File: src/rtl/sobol_req_arbiter.sv
// sobol_req_arbiter
//   Shares one Sobol sample generator among NUM_REQ consumers. Each consumer
//   asks for a burst of N samples. Requests are served round-robin. The block
//   gates the generator's advance enable and counts in-flight samples so the
//   small output FIFO can never overflow. Samples leave on a valid/ready
//   stream tagged with the requester id and a last-of-burst flag.
//
// Parameters
//   NUM_REQ    number of requesters (2..8)
//   LEN_W      width of each burst-length field
//   GEN_LAT    cycles from a sobol_start=1 cycle to its sample on sobol_icdf
//   FIFO_DEPTH sample buffer entries (power of 2, >= GEN_LAT+1)
//
// Ports
//   clk, rst_n           clock, asynchronous active-low reset
//   req / req_len        per-requester level request and burst length
//                        (field i = req_len[i*LEN_W +: LEN_W])
//   grant                one-hot, high from burst accept to burst completion
//   done                 one-cycle pulse when a burst completes
//   sobol_start          generator advance enable
//   sobol_icdf           generator sample input
//   out_valid/out_ready  output stream handshake
//   out_data/out_id      sample value and owning requester index
//   out_last             final sample of the burst
//   busy                 arbiter FSM not idle
//
// Optional build macro SOBOL_ARB_STATS_EN adds:
//   stall_cnt  saturating count of cycles with out_valid & !out_ready
//   burst_cnt  wrapping count of completed bursts
module sobol_req_arbiter #(
  parameter int unsigned NUM_REQ    = 4,
  parameter int unsigned LEN_W      = 8,
  parameter int unsigned GEN_LAT    = 2,
  parameter int unsigned FIFO_DEPTH = 4
) (
  input  logic                       clk,
  input  logic                       rst_n,
  input  logic [NUM_REQ-1:0]         req,
  input  logic [NUM_REQ*LEN_W-1:0]   req_len,
  output logic [NUM_REQ-1:0]         grant,
  output logic                       done,
  output logic                       sobol_start,
  input  logic [15:0]                sobol_icdf,
  output logic                       out_valid,
  input  logic                       out_ready,
  output logic [15:0]                out_data,
  output logic [$clog2(NUM_REQ)-1:0] out_id,
  output logic                       out_last,
`ifdef SOBOL_ARB_STATS_EN
  output logic                       busy,
  output logic [15:0]                stall_cnt,
  output logic [15:0]                burst_cnt
`else
  output logic                       busy
`endif
);

  localparam int unsigned ID_W  = $clog2(NUM_REQ);
  localparam int unsigned PTR_W = $clog2(FIFO_DEPTH);
  localparam int unsigned CNT_W = PTR_W + 1;

  typedef enum logic [1:0] {S_IDLE, S_ARB, S_RUN, S_DRAIN} state_t;

  state_t             state_q, state_d;
  logic [ID_W-1:0]    rr_q, rr_d;
  logic [ID_W-1:0]    id_q, id_d;
  logic [LEN_W-1:0]   len_q, len_d;
  logic [LEN_W-1:0]   issued_q, issued_d;
  logic [LEN_W-1:0]   dlvd_q, dlvd_d;
  logic [NUM_REQ-1:0] grant_q, grant_d;
  logic               done_q, done_d;
  logic [GEN_LAT-1:0] pipe_q, pipe_d;

  logic [15:0]        mem_q [FIFO_DEPTH];
  logic [PTR_W-1:0]   wr_q, rd_q;
  logic [CNT_W-1:0]   count_q;
  logic [CNT_W-1:0]   inflight;

  logic               start;
  logic               push;
  logic               pop;
  logic               credit_ok;
  logic               drain_done;

  logic               arb_found;
  logic [ID_W-1:0]    arb_id;
  logic [ID_W-1:0]    cand;
  logic [LEN_W-1:0]   arb_len;

  // Samples issued to the generator but not yet captured into the FIFO.
  always_comb begin
    inflight = '0;
    for (int unsigned i = 0; i < GEN_LAT; i++) begin
      inflight = inflight + CNT_W'(pipe_q[i]);
    end
  end

  // Occupied FIFO slots plus samples still in the generator pipe must stay
  // below the depth before another point may be requested.
  assign credit_ok  = ({1'b0, count_q} + {1'b0, inflight}) < (CNT_W+1)'(FIFO_DEPTH);
  assign push       = pipe_q[GEN_LAT-1];
  assign out_valid  = (count_q != '0);
  assign pop        = out_valid & out_ready;
  assign drain_done = (inflight == '0) && (count_q == '0) && (dlvd_q == len_q);

  // Round-robin pick: first asserted request at or after the pointer.
  always_comb begin
    arb_found = 1'b0;
    arb_id    = '0;
    arb_len   = '0;
    cand      = '0;
    for (int unsigned k = 0; k < NUM_REQ; k++) begin
      cand = ID_W'((32'(rr_q) + k) % NUM_REQ);
      if (!arb_found && req[cand]) begin
        arb_found = 1'b1;
        arb_id    = cand;
        arb_len   = req_len[cand*LEN_W +: LEN_W];
      end
    end
  end

  always_comb begin
    state_d  = state_q;
    rr_d     = rr_q;
    id_d     = id_q;
    len_d    = len_q;
    issued_d = issued_q;
    dlvd_d   = pop ? dlvd_q + 1'b1 : dlvd_q;
    grant_d  = grant_q;
    done_d   = 1'b0;
    start    = 1'b0;
    pipe_d   = '0;

    case (state_q)
      S_IDLE: begin
        if (|req) state_d = S_ARB;
      end
      S_ARB: begin
        if (arb_found) begin
          id_d     = arb_id;
          len_d    = arb_len;
          issued_d = '0;
          dlvd_d   = '0;
          grant_d  = NUM_REQ'(1) << arb_id;
          state_d  = (arb_len == '0) ? S_DRAIN : S_RUN;
        end else begin
          state_d = S_IDLE;
        end
      end
      S_RUN: begin
        start = (issued_q != len_q) && credit_ok;
        if (start) begin
          issued_d = issued_q + 1'b1;
          if (issued_q == len_q - 1'b1) state_d = S_DRAIN;
        end
      end
      S_DRAIN: begin
        if (drain_done) begin
          done_d  = 1'b1;
          grant_d = '0;
          rr_d    = (32'(id_q) == NUM_REQ - 1) ? '0 : id_q + 1'b1;
          state_d = (|req) ? S_ARB : S_IDLE;
        end
      end
      default: state_d = S_IDLE;
    endcase

    pipe_d[0] = start;
    for (int unsigned i = 1; i < GEN_LAT; i++) begin
      pipe_d[i] = pipe_q[i-1];
    end
  end

  always_ff @(posedge clk or negedge rst_n) begin
    if (!rst_n) begin
      state_q  <= S_IDLE;
      rr_q     <= '0;
      id_q     <= '0;
      len_q    <= '0;
      issued_q <= '0;
      dlvd_q   <= '0;
      grant_q  <= '0;
      done_q   <= 1'b0;
      pipe_q   <= '0;
    end else begin
      state_q  <= state_d;
      rr_q     <= rr_d;
      id_q     <= id_d;
      len_q    <= len_d;
      issued_q <= issued_d;
      dlvd_q   <= dlvd_d;
      grant_q  <= grant_d;
      done_q   <= done_d;
      pipe_q   <= pipe_d;
    end
  end

  // FIFO pointers/occupancy; a simultaneous push and pop leaves count as is.
  always_ff @(posedge clk or negedge rst_n) begin
    if (!rst_n) begin
      wr_q    <= '0;
      rd_q    <= '0;
      count_q <= '0;
    end else begin
      if (push) wr_q <= wr_q + 1'b1;
      if (pop)  rd_q <= rd_q + 1'b1;
      case ({push, pop})
        2'b10:   count_q <= count_q + 1'b1;
        2'b01:   count_q <= count_q - 1'b1;
        default: count_q <= count_q;
      endcase
    end
  end

  always_ff @(posedge clk) begin
    if (push) mem_q[wr_q] <= sobol_icdf;
  end

  a_no_overflow: assert property (@(posedge clk) disable iff (!rst_n)
    !(push && !pop && (count_q == CNT_W'(FIFO_DEPTH))));

  assign grant       = grant_q;
  assign done        = done_q;
  assign sobol_start = start;
  assign out_data    = out_valid ? mem_q[rd_q] : '0;
  assign out_id      = id_q;
  assign out_last    = out_valid && (dlvd_q == len_q - 1'b1);
  assign busy        = (state_q != S_IDLE);

`ifdef SOBOL_ARB_STATS_EN
  logic [15:0] stall_q;
  logic [15:0] bursts_q;

  always_ff @(posedge clk or negedge rst_n) begin
    if (!rst_n) begin
      stall_q  <= '0;
      bursts_q <= '0;
    end else begin
      if (out_valid && !out_ready && (stall_q != '1)) stall_q <= stall_q + 1'b1;
      if (done_q) bursts_q <= bursts_q + 1'b1;
    end
  end

  assign stall_cnt = stall_q;
  assign burst_cnt = bursts_q;
`endif

endmodule

File: config.mk
export PLATFORM = ihp-sg13g2
export DESIGN_NAME = sobol_req_arbiter
export DESIGN_NICKNAME = d
export VERILOG_FILES = /design/src/rtl/sobol_req_arbiter.sv
export SDC_FILE = /design/constraint.sdc
export NUM_CORES = 1
export LEC_CHECK = 0
export BUFFER_PORTS_ARGS = -buffer_cell sg13g2_buf_4
export CAP_MARGIN = 20
export CORE_ASPECT_RATIO = 0.6
export CORE_MARGIN = 35
export CORE_UTILIZATION = 40
export CTS_BUF_LIST = sg13g2_buf_16
export DETAILED_ROUTE_END_ITERATION = 7
export RECOVER_POWER = 25
export SYNTH_ARGS = -nofsm -noshare
export SYNTH_HDL_FRONTEND = slang
export SYNTH_SLANG_ARGS = --single-unit
File: constraint.sdc
create_clock -name clk -period 3.6 [get_ports clk]
set_input_delay 0.72 -clock clk [delete_from_list [all_inputs] [get_ports clk]]
set_output_delay 0.72 -clock clk [all_outputs]
set_load 0.01 [all_outputs]
==> results of run 1 <==
==> synthesized netlist by cell type <==
master    count
dfrbpq_1    108
buf_1        22
buf_2        10
nand2_1      23
a21o_1        3
a22oi_1      22
nand3b_1      5
xnor2_1      11
and4_1        1
nor4_2        1
nor2_2        5
mux4_1       16
xor2_1       29
nand4_1       9
and2_2        1
and2_1       21
a21oi_1      21
nor2b_2       1
a221oi_1     21
nand3_1      16
or2_1         4
nor2b_1      11
nor3_1        6
mux2_1       74
nor4_1        6
or3_1         2
buf_4         7
o21ai_1      25
or4_1         1
nand2b_1      2
buf_8         8
tiehi         1
nor2_1       45
buf_16        3
inv_1        13
==> cells in the final DEF, fill, tap and decap left out, drive strengths merged <==
master,instances
mux2,74
nand2,23
o21ai,25
dfrbpq,108
nand4,9
and4,1
xor2,29
nand2b,2
inv,17
nor3,6
a21o,3
nor4,7
nand3b,5
or2,4
buf,143
a22oi,22
nor2,50
a21oi,21
nand3,16
mux4,16
nor2b,12
or4,1
or3,2
and2,22
xnor2,11
tiehi,64
a221oi,21
==> flip-flops by register name, summed over array words and instances, names as in the netlist <==
| name | flops |
|---|---|
| out_id | 2 |
| grant | 4 |
| rr_q | 2 |
| done | 1 |
| rd_q | 2 |
| wr_q | 2 |
| pipe_q | 2 |
| len_q | 8 |
| count_q | 3 |
| mem_q | 64 |
| issued_q | 8 |
| dlvd_q | 8 |
| state_q | 2 |
==> cell type report <==
type                            count  area share
Multi-Input combinational cell    382      0.3792
Clock buffer                       17     0.05905
Sequential cell                   108      0.4052
Tie cell                           64     0.03557
Timing Repair Buffer              126      0.1139
Clock inverter                      4    0.001667
Inverter                           13    0.005419
==> metal layers <==
metal	GRT usage	routed length (um)	vias up
Metal4	0	269	0
Metal1	-	-	2332
Metal3	0.08205	9491	78
Metal5	0	0	-
Metal2	0.1223	11450	1986
==> through the flow <==
stage / total power, mW / cells
CTS: 5.650 / 714
global placement: 4.525 / 693
floorplan: 4.028 / 617
finish: 5.583 / 714
global route: 5.891 / 714
detailed placement: 4.587 / 693
==> logic make-up (layout without fill, tap and decap cells) <==
family | Yosys count | in the layout
AND/OR/NAND/NOR | 160 | 160
AO/OA/AOI/OAI | 92 | 92
XOR/XNOR | 40 | 40
other | 1 | 64
multiplexers | 90 | 90
flip-flops | 108 | 108
buffers and inverters | 63 | 160
==> power groups by stage <==
stage,clock network (mW),logic [mW],registers [mW]
5_1_grt,1.10,2.07,2.72
4_1_cts,1.06,1.92,2.67
2_1_floorplan,0,1.48,2.55
3_5_place_dp,0,1.90,2.68
3_3_place_gp,0,1.86,2.66
6_report,1.03,1.88,2.67
==> worst paths after layout <==
check	end	slack [ps]	cells past startpoint
hold / removal	pipe_q[1]	240	0
min in group asynchronous	dlvd_q[7]	720	1
hold reg to reg	pipe_q[1]	240	0
setup / recovery	out_last	1190	6
setup reg to reg	state_q[0]	1600	10
max in group asynchronous	out_id[0]	2070	4
==> flow_summary_export.csv, run 1 <==
group,metric,value,unit
status,status,"finished with violations",
status,violations,"max-fanout violations",
synthesis,yosysWarningCount,1,
cts,clock_latency,210,ps
route,drtIter0Drc,229,
critical_path,worstPathArrival,1690,ps
place,place_area,12280,um^2
synthesis,synth_compound_area_frac,0.09084,
route,vias,4396,
synthesis,postSynthCellCount,554,
die,die_h,198.4,um
synthesis,synth_comb_area_leader,"multiplexers",
route,drt_first_pass_iters,4,
global_route,grt_first_pass_wirelength,32.95,mm
global_route,track_usage,0.05006,
synthesis,postSynthAreaPerCell,19.85,um^2
place,io_buffers,81,
final_layout,nNetsFinal,767,
synthesis,synth_cell_types,35,
die,io_pins,82,
synthesis,yosys.area.top_type_share,0.4811,
cts,clk_path_buf_depth,2,
timing,setup_violations,0,
power_and_ir_drop,power_density,427.5,nW/um^2
critical_path,worstPathCellList,"or3_1, nor4_2, xnor2_1, a22oi_1, nor4_1, buf_4",
cts,cts_buffers,17,
place,place_congestion,0.4812,
timing,tns,0,ps
final_layout,multiInputGateArea,4951,um^2
critical_path,end_kind,"output port",
synthesis,muxShareOfSynthArea,0.1775,
timing,hold_viol_final,0,
final_layout,nFillCells,1500,
die,nWellTaps,0,
die,die_w,284.1,um
timing,period_share,0.6691,
route,drc_errors,0,
power_and_ir_drop,pwr-share-clk,0.185,
timing,drv_slew,0,
power_and_ir_drop,pwr-share-seq,0.478,
timing,fin_worst_skew,5.441,ps
timing,finalCriticalPeriod,2409,ps
final_layout,final_core_utilization,0.4901,
cts,cts_resized,0,
power_and_ir_drop,p_leak,935.4,nW
cts,ctsHoldBuffers,0,
route,routedWlPerCell,29.70,um
worst_hold_path,holdCritPathClass,"reg2reg",
synthesis,yosys.area_share.simple,0.1290,
critical_path,critPathKind,"reg2out",
timing,fmax,415.1,MHz
power_and_ir_drop,power.switching,1.436,mW
die,core,26640,um^2
cts,cts_tree,"done",
timing,max_slew_margin,0.8233,
worst_hold_path,hold_path.startpoint,"pipe_q[0]",
final_layout,diodes,0,
critical_path,critPathTopFamily,"simple AND/OR/NAND/NOR gates",
route,via_per_inst,6.157,
cts,htreeDepth,4,
place,dp_hpwl,16.71,mm
timing,drv_fanout,1,
timing,hold_ws,240.0,ps
die,dieArea,56370,um^2
global_route,grt_max_degree,17,
global_route,grt_pass1_vias,4723,
final_layout,drive_gt1_frac,0.1457,
power_and_ir_drop,p_comb_frac,0.337,
place,dp_slack,1101,ps
synthesis,ys_ff_latch,108,
synthesis,synth_xor_area_frac,0.05280,
final_layout,syn_to_final_growth,18.74,%
critical_path,crit_path_start_kind,"register",
critical_path,r2r-start,"rr_q[1]",
synthesis,syn_area,11000,um^2
synthesis,yosys-top-cells-area,"dfrbpq_1 48%, mux2_1 12%, mux4_1 5.5%",
die,rows,33,
route,ant_nets,0,
cts,clk_pin_slew,30,ps
critical_path,crit_buf_inv,1,
critical_path,worstPathRequired,2880,ps
final_layout,fin_area,13060,um^2
critical_path,cp_max_fo,6,
power_and_ir_drop,peakVddDrop,4.606,mV
critical_path,startpoint,"len_q[2]",
power_and_ir_drop,internal_power,4.146,mW
synthesis,ys_seq_area_frac,0.4811,
route,wl,21.21,mm
cts,post-cts-setup-buffer-count,0,
global_route,antenna_found_initial,0,
global_route,grt-ovfl-total,0,
timing,worst_slack,1191,ps
cts,cts_num_sinks,108,
power_and_ir_drop,switching_share,0.2573,
timing,worstMarginPinSlew,443.0,ps
critical_path,crit_path_max_incr_delay,270,ps
critical_path,cp_slowest_cell,"nor4_2",
run,maxCapViolations,0,
die,initial_core_util,0.4127,
synthesis,synth_top_area_cell,"dfrbpq_1",
cts,cts-root-buf,"buf_16",
final_layout,regArea,5291,um^2
timing,rsz0062_at_grt,"no",
No activity file was read; power rests on OpenSTA's default activity.
==> run 2, diff against run 1 <==
ABC_AREA = 1   (was default)
clock period = 2.4 ns   (was 3.6 ns; I/O delays follow)
==> run 2 against run 1 <==
Compared with the run above:
- the flow still finishes with violations (max-fanout violations)
- hold slack got worse by 6.7 ps
- combinational power increased by 22%
- sequential share of layout area decreased by 2.2 points
- critical path depth increased by 6
- critical path type unchanged
==> flow_summary_export.csv, run 2 <==
group,metric,value,unit
place,place_area,13080,um^2
final_layout,regArea,5291,um^2
final_layout,multiInputGateArea,5093,um^2
cts,cts_buffers,17,
timing,drv_slew,0,
run,maxCapViolations,0,
synthesis,synth_commonest_cells,"192 x nand2_1, 133 x o21ai_1, 108 x dfrbpq_1, 101 x inv_1, 53 x a21oi_1",
critical_path,end_kind,"output port",
die,initial_core_util,0.4092,
synthesis,syn_area,11510,um^2
route,wl,22.09,mm
global_route,grt-ovfl-total,0,
synthesis,yosys-top-cells-area,"dfrbpq_1 46%, nand2_1 12%, o21ai_1 10%",
die,die_h,201.4,um
timing,max_slew_margin,0.7659,
cts,cts_num_sinks,108,
power_and_ir_drop,peakVddDrop,7.862,mV
critical_path,cp_slowest_cell,"dfrbpq_1",
global_route,grt_first_pass_wirelength,35.94,mm
die,core,28130,um^2
synthesis,yosysWarningCount,1,
cts,clk_path_buf_depth,2,
cts,post-cts-setup-buffer-count,0,
timing,drv_fanout,1,
power_and_ir_drop,p_leak,971.4,nW
die,rows,34,
final_layout,diodes,0,
final_layout,layout_common_cells,"193 x nand2_1, 133 x o21ai_1, 108 x dfrbpq_1",
power_and_ir_drop,p_total,7.375,mW
route,vias,5403,
final_layout,final_core_utilization,0.4914,
final_layout,largest_reg_flops,64,
timing,rsz0062_at_grt,"no",
route,drt_first_pass_iters,5,
cts,cts_resized,0,
timing,tns,0,ps
route,route.layer.metal2.wl,11.33,mm
final_layout,syn_to_final_growth,20.08,%
timing,period_share,0.8336,
die,nWellTaps,0,
die,io_pins,82,
synthesis,synth_ff_type,"dfrbpq_1",
synthesis,ys_seq_area_frac,0.4596,
die,die_w,289.0,um
global_route,grt_pass1_vias,5871,
cts,cts_tree,"done",
synthesis,postSynthCellCount,845,
status,violations,"max-fanout violations",
worst_hold_path,holdCritPathClass,"reg2reg",
synthesis,synth_cell_types,29,
synthesis,yosys.area.top_type_share,0.4596,
critical_path,crit_path_max_incr_delay,240,ps
timing,setup_violations,0,
critical_path,critPathTopFamily,"simple AND/OR/NAND/NOR gates",
synthesis,postSynthAreaPerCell,13.62,um^2
power_and_ir_drop,power_density,533.5,nW/um^2
synthesis,synth.most_common_cell,"nand2_1",
timing,finalCriticalPeriod,2001,ps
synthesis,synth_top_area_cell,"dfrbpq_1",
route,ant_nets,0,
critical_path,worstPathCellList,"nor2_2, nand2_2, nor2_1, inv_1, nor2_2, inv_1, nor2_2, inv_1, nor2_1, o21ai_1, nor2_1, buf_4",
global_route,antenna_found_initial,0,
cts,cts-root-buf,"buf_16",
global_route,grt_max_degree,17,
route,via_per_inst,5.282,
cts,clock_latency,210,ps
cts,clk_pin_slew,30,ps
route,drc_errors,0,
synthesis,ys_ff_latch,108,
critical_path,worstPathRequired,1920,ps
final_layout,nNetsFinal,1076,
die,dieArea,58210,um^2
final_layout,top_register,"mem_q",
place,dp_hpwl,18.22,mm
critical_path,critPathKind,"reg2out",
critical_path,cp_max_fo,6,
final_layout,nFillCells,1698,
critical_path,crit_buf_inv,4,
timing,worstMarginPinSlew,586.9,ps
cts,htreeDepth,4,
route,wl_metal3,10.58,mm
place,place_congestion,0.4820,
route,drtIter0Drc,166,
final_layout,fin_area,13820,um^2
critical_path,crit_path_start_kind,"register",
route,metal4_length,174,um
cts,ctsHoldBuffers,0,
route,routedWlPerCell,21.59,um
timing,fin_worst_skew,4.404,ps
final_layout,layout_commonest_cell,"nand2_1",
global_route,track_usage,0.05160,
status,status,"finished with violations",
timing,hold_viol_final,0,
final_layout,drive_gt1_frac,0.1202,
critical_path,worstPathArrival,1520,ps
place,io_buffers,81,
timing,fmax,499.9,MHz
==> run 2: changes by cell type in the layout (fill, tap and decap cells not counted), moves of 30 or more <==
cell,delta
mux2_1,-74
nand2_1,+170
a21oi_1,+32
inv_1,+88
o21ai_1,+108
nand2b_1,+30
==> run 2: area by class of cell <==
type | count | area share
Multi-Input combinational cell | 583 | 0.3684
Timing Repair Buffer | 141 | 0.1145
Clock buffer | 17 | 0.05578
Inverter | 106 | 0.04344
Sequential cell | 108 | 0.3827
Clock inverter | 4 | 0.001575
Tie cell | 64 | 0.03360
==> run 2: through the flow <==
step	hold WS [ps]	cells	setup WS [ps]
after detailed placement	223.8	1002	441.1
after global placement	224.0	1002	501.6
after floorplan	210.1	908	811.3
final	233.3	1023	399.4
after global routing	246.9	1023	245.0
after CTS	232.0	1023	387.4
==> run 2: path summary, 6_finish.rpt <==
kind                                 from    endpoint  slack (ps)  depth (start not counted)
worst max register to register    rr_q[0]  state_q[0]         580                         17
worst max-delay path             len_q[1]    out_last         400                         12
min in group asynchronous           rst_n    len_q[7]         520                          1
worst min-delay path            pipe_q[0]   pipe_q[1]         230                          0
max in group asynchronous           rst_n   pipe_q[0]        1320                          3
worst min register to register  pipe_q[0]   pipe_q[1]         230                          0
==> run 2: where the power goes <==
group	switching (mW)	internal [mW]	total, mW
registers	0.299	3.24	3.54
clock network	0.512	1.03	1.54
logic	1.26	1.03	2.29
==> run 2: logic make-up (layout without fill, tap and decap cells) <==
kind of cell,Yosys count,count (layout),share of synthesized area
AOI/OAI and AO/OA,190,190,0.1511
xor gates and xnor gates,30,30,0.03783
buffers and inverters,153,268,0.09645
DFF,108,108,0.4596
other,1,64,0.0006304
and+or+nand+nor,363,363,0.2544
==> run 2: layer usage <==
metal | GRT usage | vias up | part of all wire
Metal5 | 0 | - | 0.00032
Metal4 | 0 | 2 | 0.0079
Metal3 | 0.09214 | 42 | 0.48
Metal2 | 0.1169 | 2303 | 0.51
Metal1 | - | 3056 | -
==> run 3, diff against run 2 <==
ABC_AREA = 0   (was 1)
clock period = 2 ns   (was 2.4 ns; I/O delays follow)
==> run 3 against run 2 <==
Compared with the run above:
- the flow still finishes with violations (max-fanout violations)
- register-to-register slack got worse by 370 ps
- via count fell by 17%
- die area decreased by 3.2%
- combinational power grew 51%
- clock skew up 2.6 ps
- cell area shrank 4.4%
- global-route usage is essentially flat
- routed wire length is 2.6% lower
- cell count decreased by 29%
- utilization rose by 0.43 points
- hold slack better by 6.9 ps
- highest routed layer unchanged
==> flow_summary_export.csv, run 3 (synthesis gave the netlist of run 1 again) <==
group,metric,value,unit
status,status,"finished with violations",
status,violations,"max-fanout violations",
die,die_w,284.1,um
timing,finalCriticalPeriod,1871,ps
critical_path,end_kind,"output port",
cts,cts_num_sinks,108,
timing,drv_fanout,1,
timing,hold_ws,240.2,ps
place,dp_slack,-23.00,ps
final_layout,stdcell_count,729,
route,wl,21.51,mm
final_layout,drive_gt1_frac,0.1591,
place,io_buffers,81,
power_and_ir_drop,p_total,10.11,mW
critical_path,worstPathRequired,1600,ps
place,dp_hpwl,17.00,mm
critical_path,r2r-start,"rr_q[1]",
timing,period_share,0.9355,
route,vias,4511,
route,drtIter0Drc,264,
global_route,grt_max_degree,17,
power_and_ir_drop,power_density,765.7,nW/um^2
route,metal4_length,303,um
timing,max_slew_margin,0.8771,
route,drc_errors,0,
die,dieArea,56370,um^2
critical_path,reg2reg_slack,210,ps
timing,rsz0062_at_grt,"no",
worst_hold_path,holdCritPathClass,"reg2reg",
place,place_congestion,0.4781,
final_layout,nNetsFinal,782,
run,maxCapViolations,0,
die,core,26640,um^2
route,ant_nets,0,
final_layout,layout_common_cells,"107 x dfrbpq_1, 81 x buf_4, 74 x mux2_1",
final_layout,final_core_utilization,0.4957,
route,routedWlPerCell,29.51,um
global_route,grt-ovfl-total,0,
critical_path,r2r_cells,12,
die,initial_core_util,0.4127,
cts,clock_latency,220,ps
cts,ctsHoldBuffers,0,
global_route,track_usage,0.05157,
place,place_area,12380,um^2
timing,worst_slack,128.9,ps
critical_path,cp_max_fo,6,
worst_hold_path,hold_path.startpoint,"pipe_q[0]",
global_route,antenna_found_initial,0,
cts,cts_tree,"done",
timing,setup_violations,0,
timing,drv_slew,0,
worst_hold_path,whs_path_depth,0,
cts,cts_buffers,17,
worst_hold_path,holdPathEnd,"pipe_q[1]",
die,nWellTaps,0,
cts,clk_path_buf_depth,2,
power_and_ir_drop,peakVddDrop,13.81,mV
cts,htreeDepth,4,
timing,fmax,534.5,MHz
die,die_h,198.4,um
route,drt_first_pass_iters,4,
route,via_per_inst,6.188,
final_layout,syn_to_final_growth,20.11,%
final_layout,diodes,0,
cts,cts-root-buf,"buf_16",
critical_path,worstPathArrival,1470,ps
timing,hold_viol_final,0,
route,wl_metal3,9.852,mm
critical_path,r2r_end,"state_q[0]",
critical_path,critPathKind,"reg2out",
global_route,grt_first_pass_wirelength,34.16,mm
die,io_pins,82,
timing,tns,0,ps
place,place_inst,705,
timing,fin_worst_skew,7.050,ps
power_and_ir_drop,p_leak,928.4,nW
final_layout,top_register,"mem_q",
global_route,grt_pass1_vias,4964,
final_layout,fin_area,13210,um^2
critical_path,crit_path_start_kind,"register",
cts,clk_pin_slew,30,ps
final_layout,largest_reg_flops,64,
timing,worstMarginPinSlew,308.1,ps
final_layout,nFillCells,1492,
die,rows,33,
route,route.layer.metal2.wl,11.35,mm
final_layout,layout_commonest_cell,"dfrbpq_1",
run 3: changes by cell type in the layout (fill, tap and decap cells not counted), moves of 16 or more:
| cell | previous run | this run |
|---|---|---|
| a21oi_1 | 53 | 21 |
| a221oi_1 | 2 | 21 |
| a22oi_1 | 1 | 22 |
| and2_1 | 0 | 21 |
| inv_1 | 105 | 17 |
| mux2_1 | 0 | 74 |
| mux4_1 | 0 | 16 |
| nand2_1 | 193 | 23 |
| nand2b_1 | 32 | 2 |
| o21ai_1 | 133 | 25 |
run 3: power by group:
part           internal (mW)  switching [mW]
Sequential              4.30           0.502
Clock                   1.23           0.628
Combinational           1.96            1.49
run 3: worst max path at each step:
stage / startpoint / slack [ps] / endpoint
floorplan: req[1] / 300 / state_q[0]
global placement: req[1] / 80 / state_q[0]
detailed placement: req[1] / -20 / state_q[0]
CTS: rr_q[0] / 20 / state_q[0]
global route: rr_q[0] / 7 / state_q[0]
finish: len_q[2] / 130 / out_last
run 3: per-layer routing:
layer   track usage  up-vias  share of wire
Metal1            -     2360              -
Metal2       0.1224     2080           0.53
Metal3      0.08726       69           0.46
Metal4    0.0001515        2          0.014
Metal5            0        -        0.00056
run 3: repair_timing:
action / CTS / global route
resized for setup: 1 / 4
setup buffers: 0 / 3
pin swaps: 0 / 4
endpoints found under the setup margin: 1 / 2
run 3: final cells by class:
| class | count | area, um^2 | area share |
|---|---|---|---|
| multi-input cells | 382 | 4962 | 0.3757 |
| clock inverters | 4 | 21.77 | 0.001648 |
| clock buffers | 17 | 771.1 | 0.05838 |
| repair buffers | 141 | 1626 | 0.1231 |
| flip-flops and latches | 108 | 5293 | 0.4007 |
| inverters | 13 | 70.76 | 0.005357 |
| tie cells | 64 | 464.5 | 0.03516 |
run 3: critical path, stage by stage (launching register included):
cell and delay [ps]:
dfrbpq_1 210, or3_1 230, nor4_2 220, nand2_1 90, o21ai_1 100, a22oi_1 110
nor4_2 150, buf_4 150
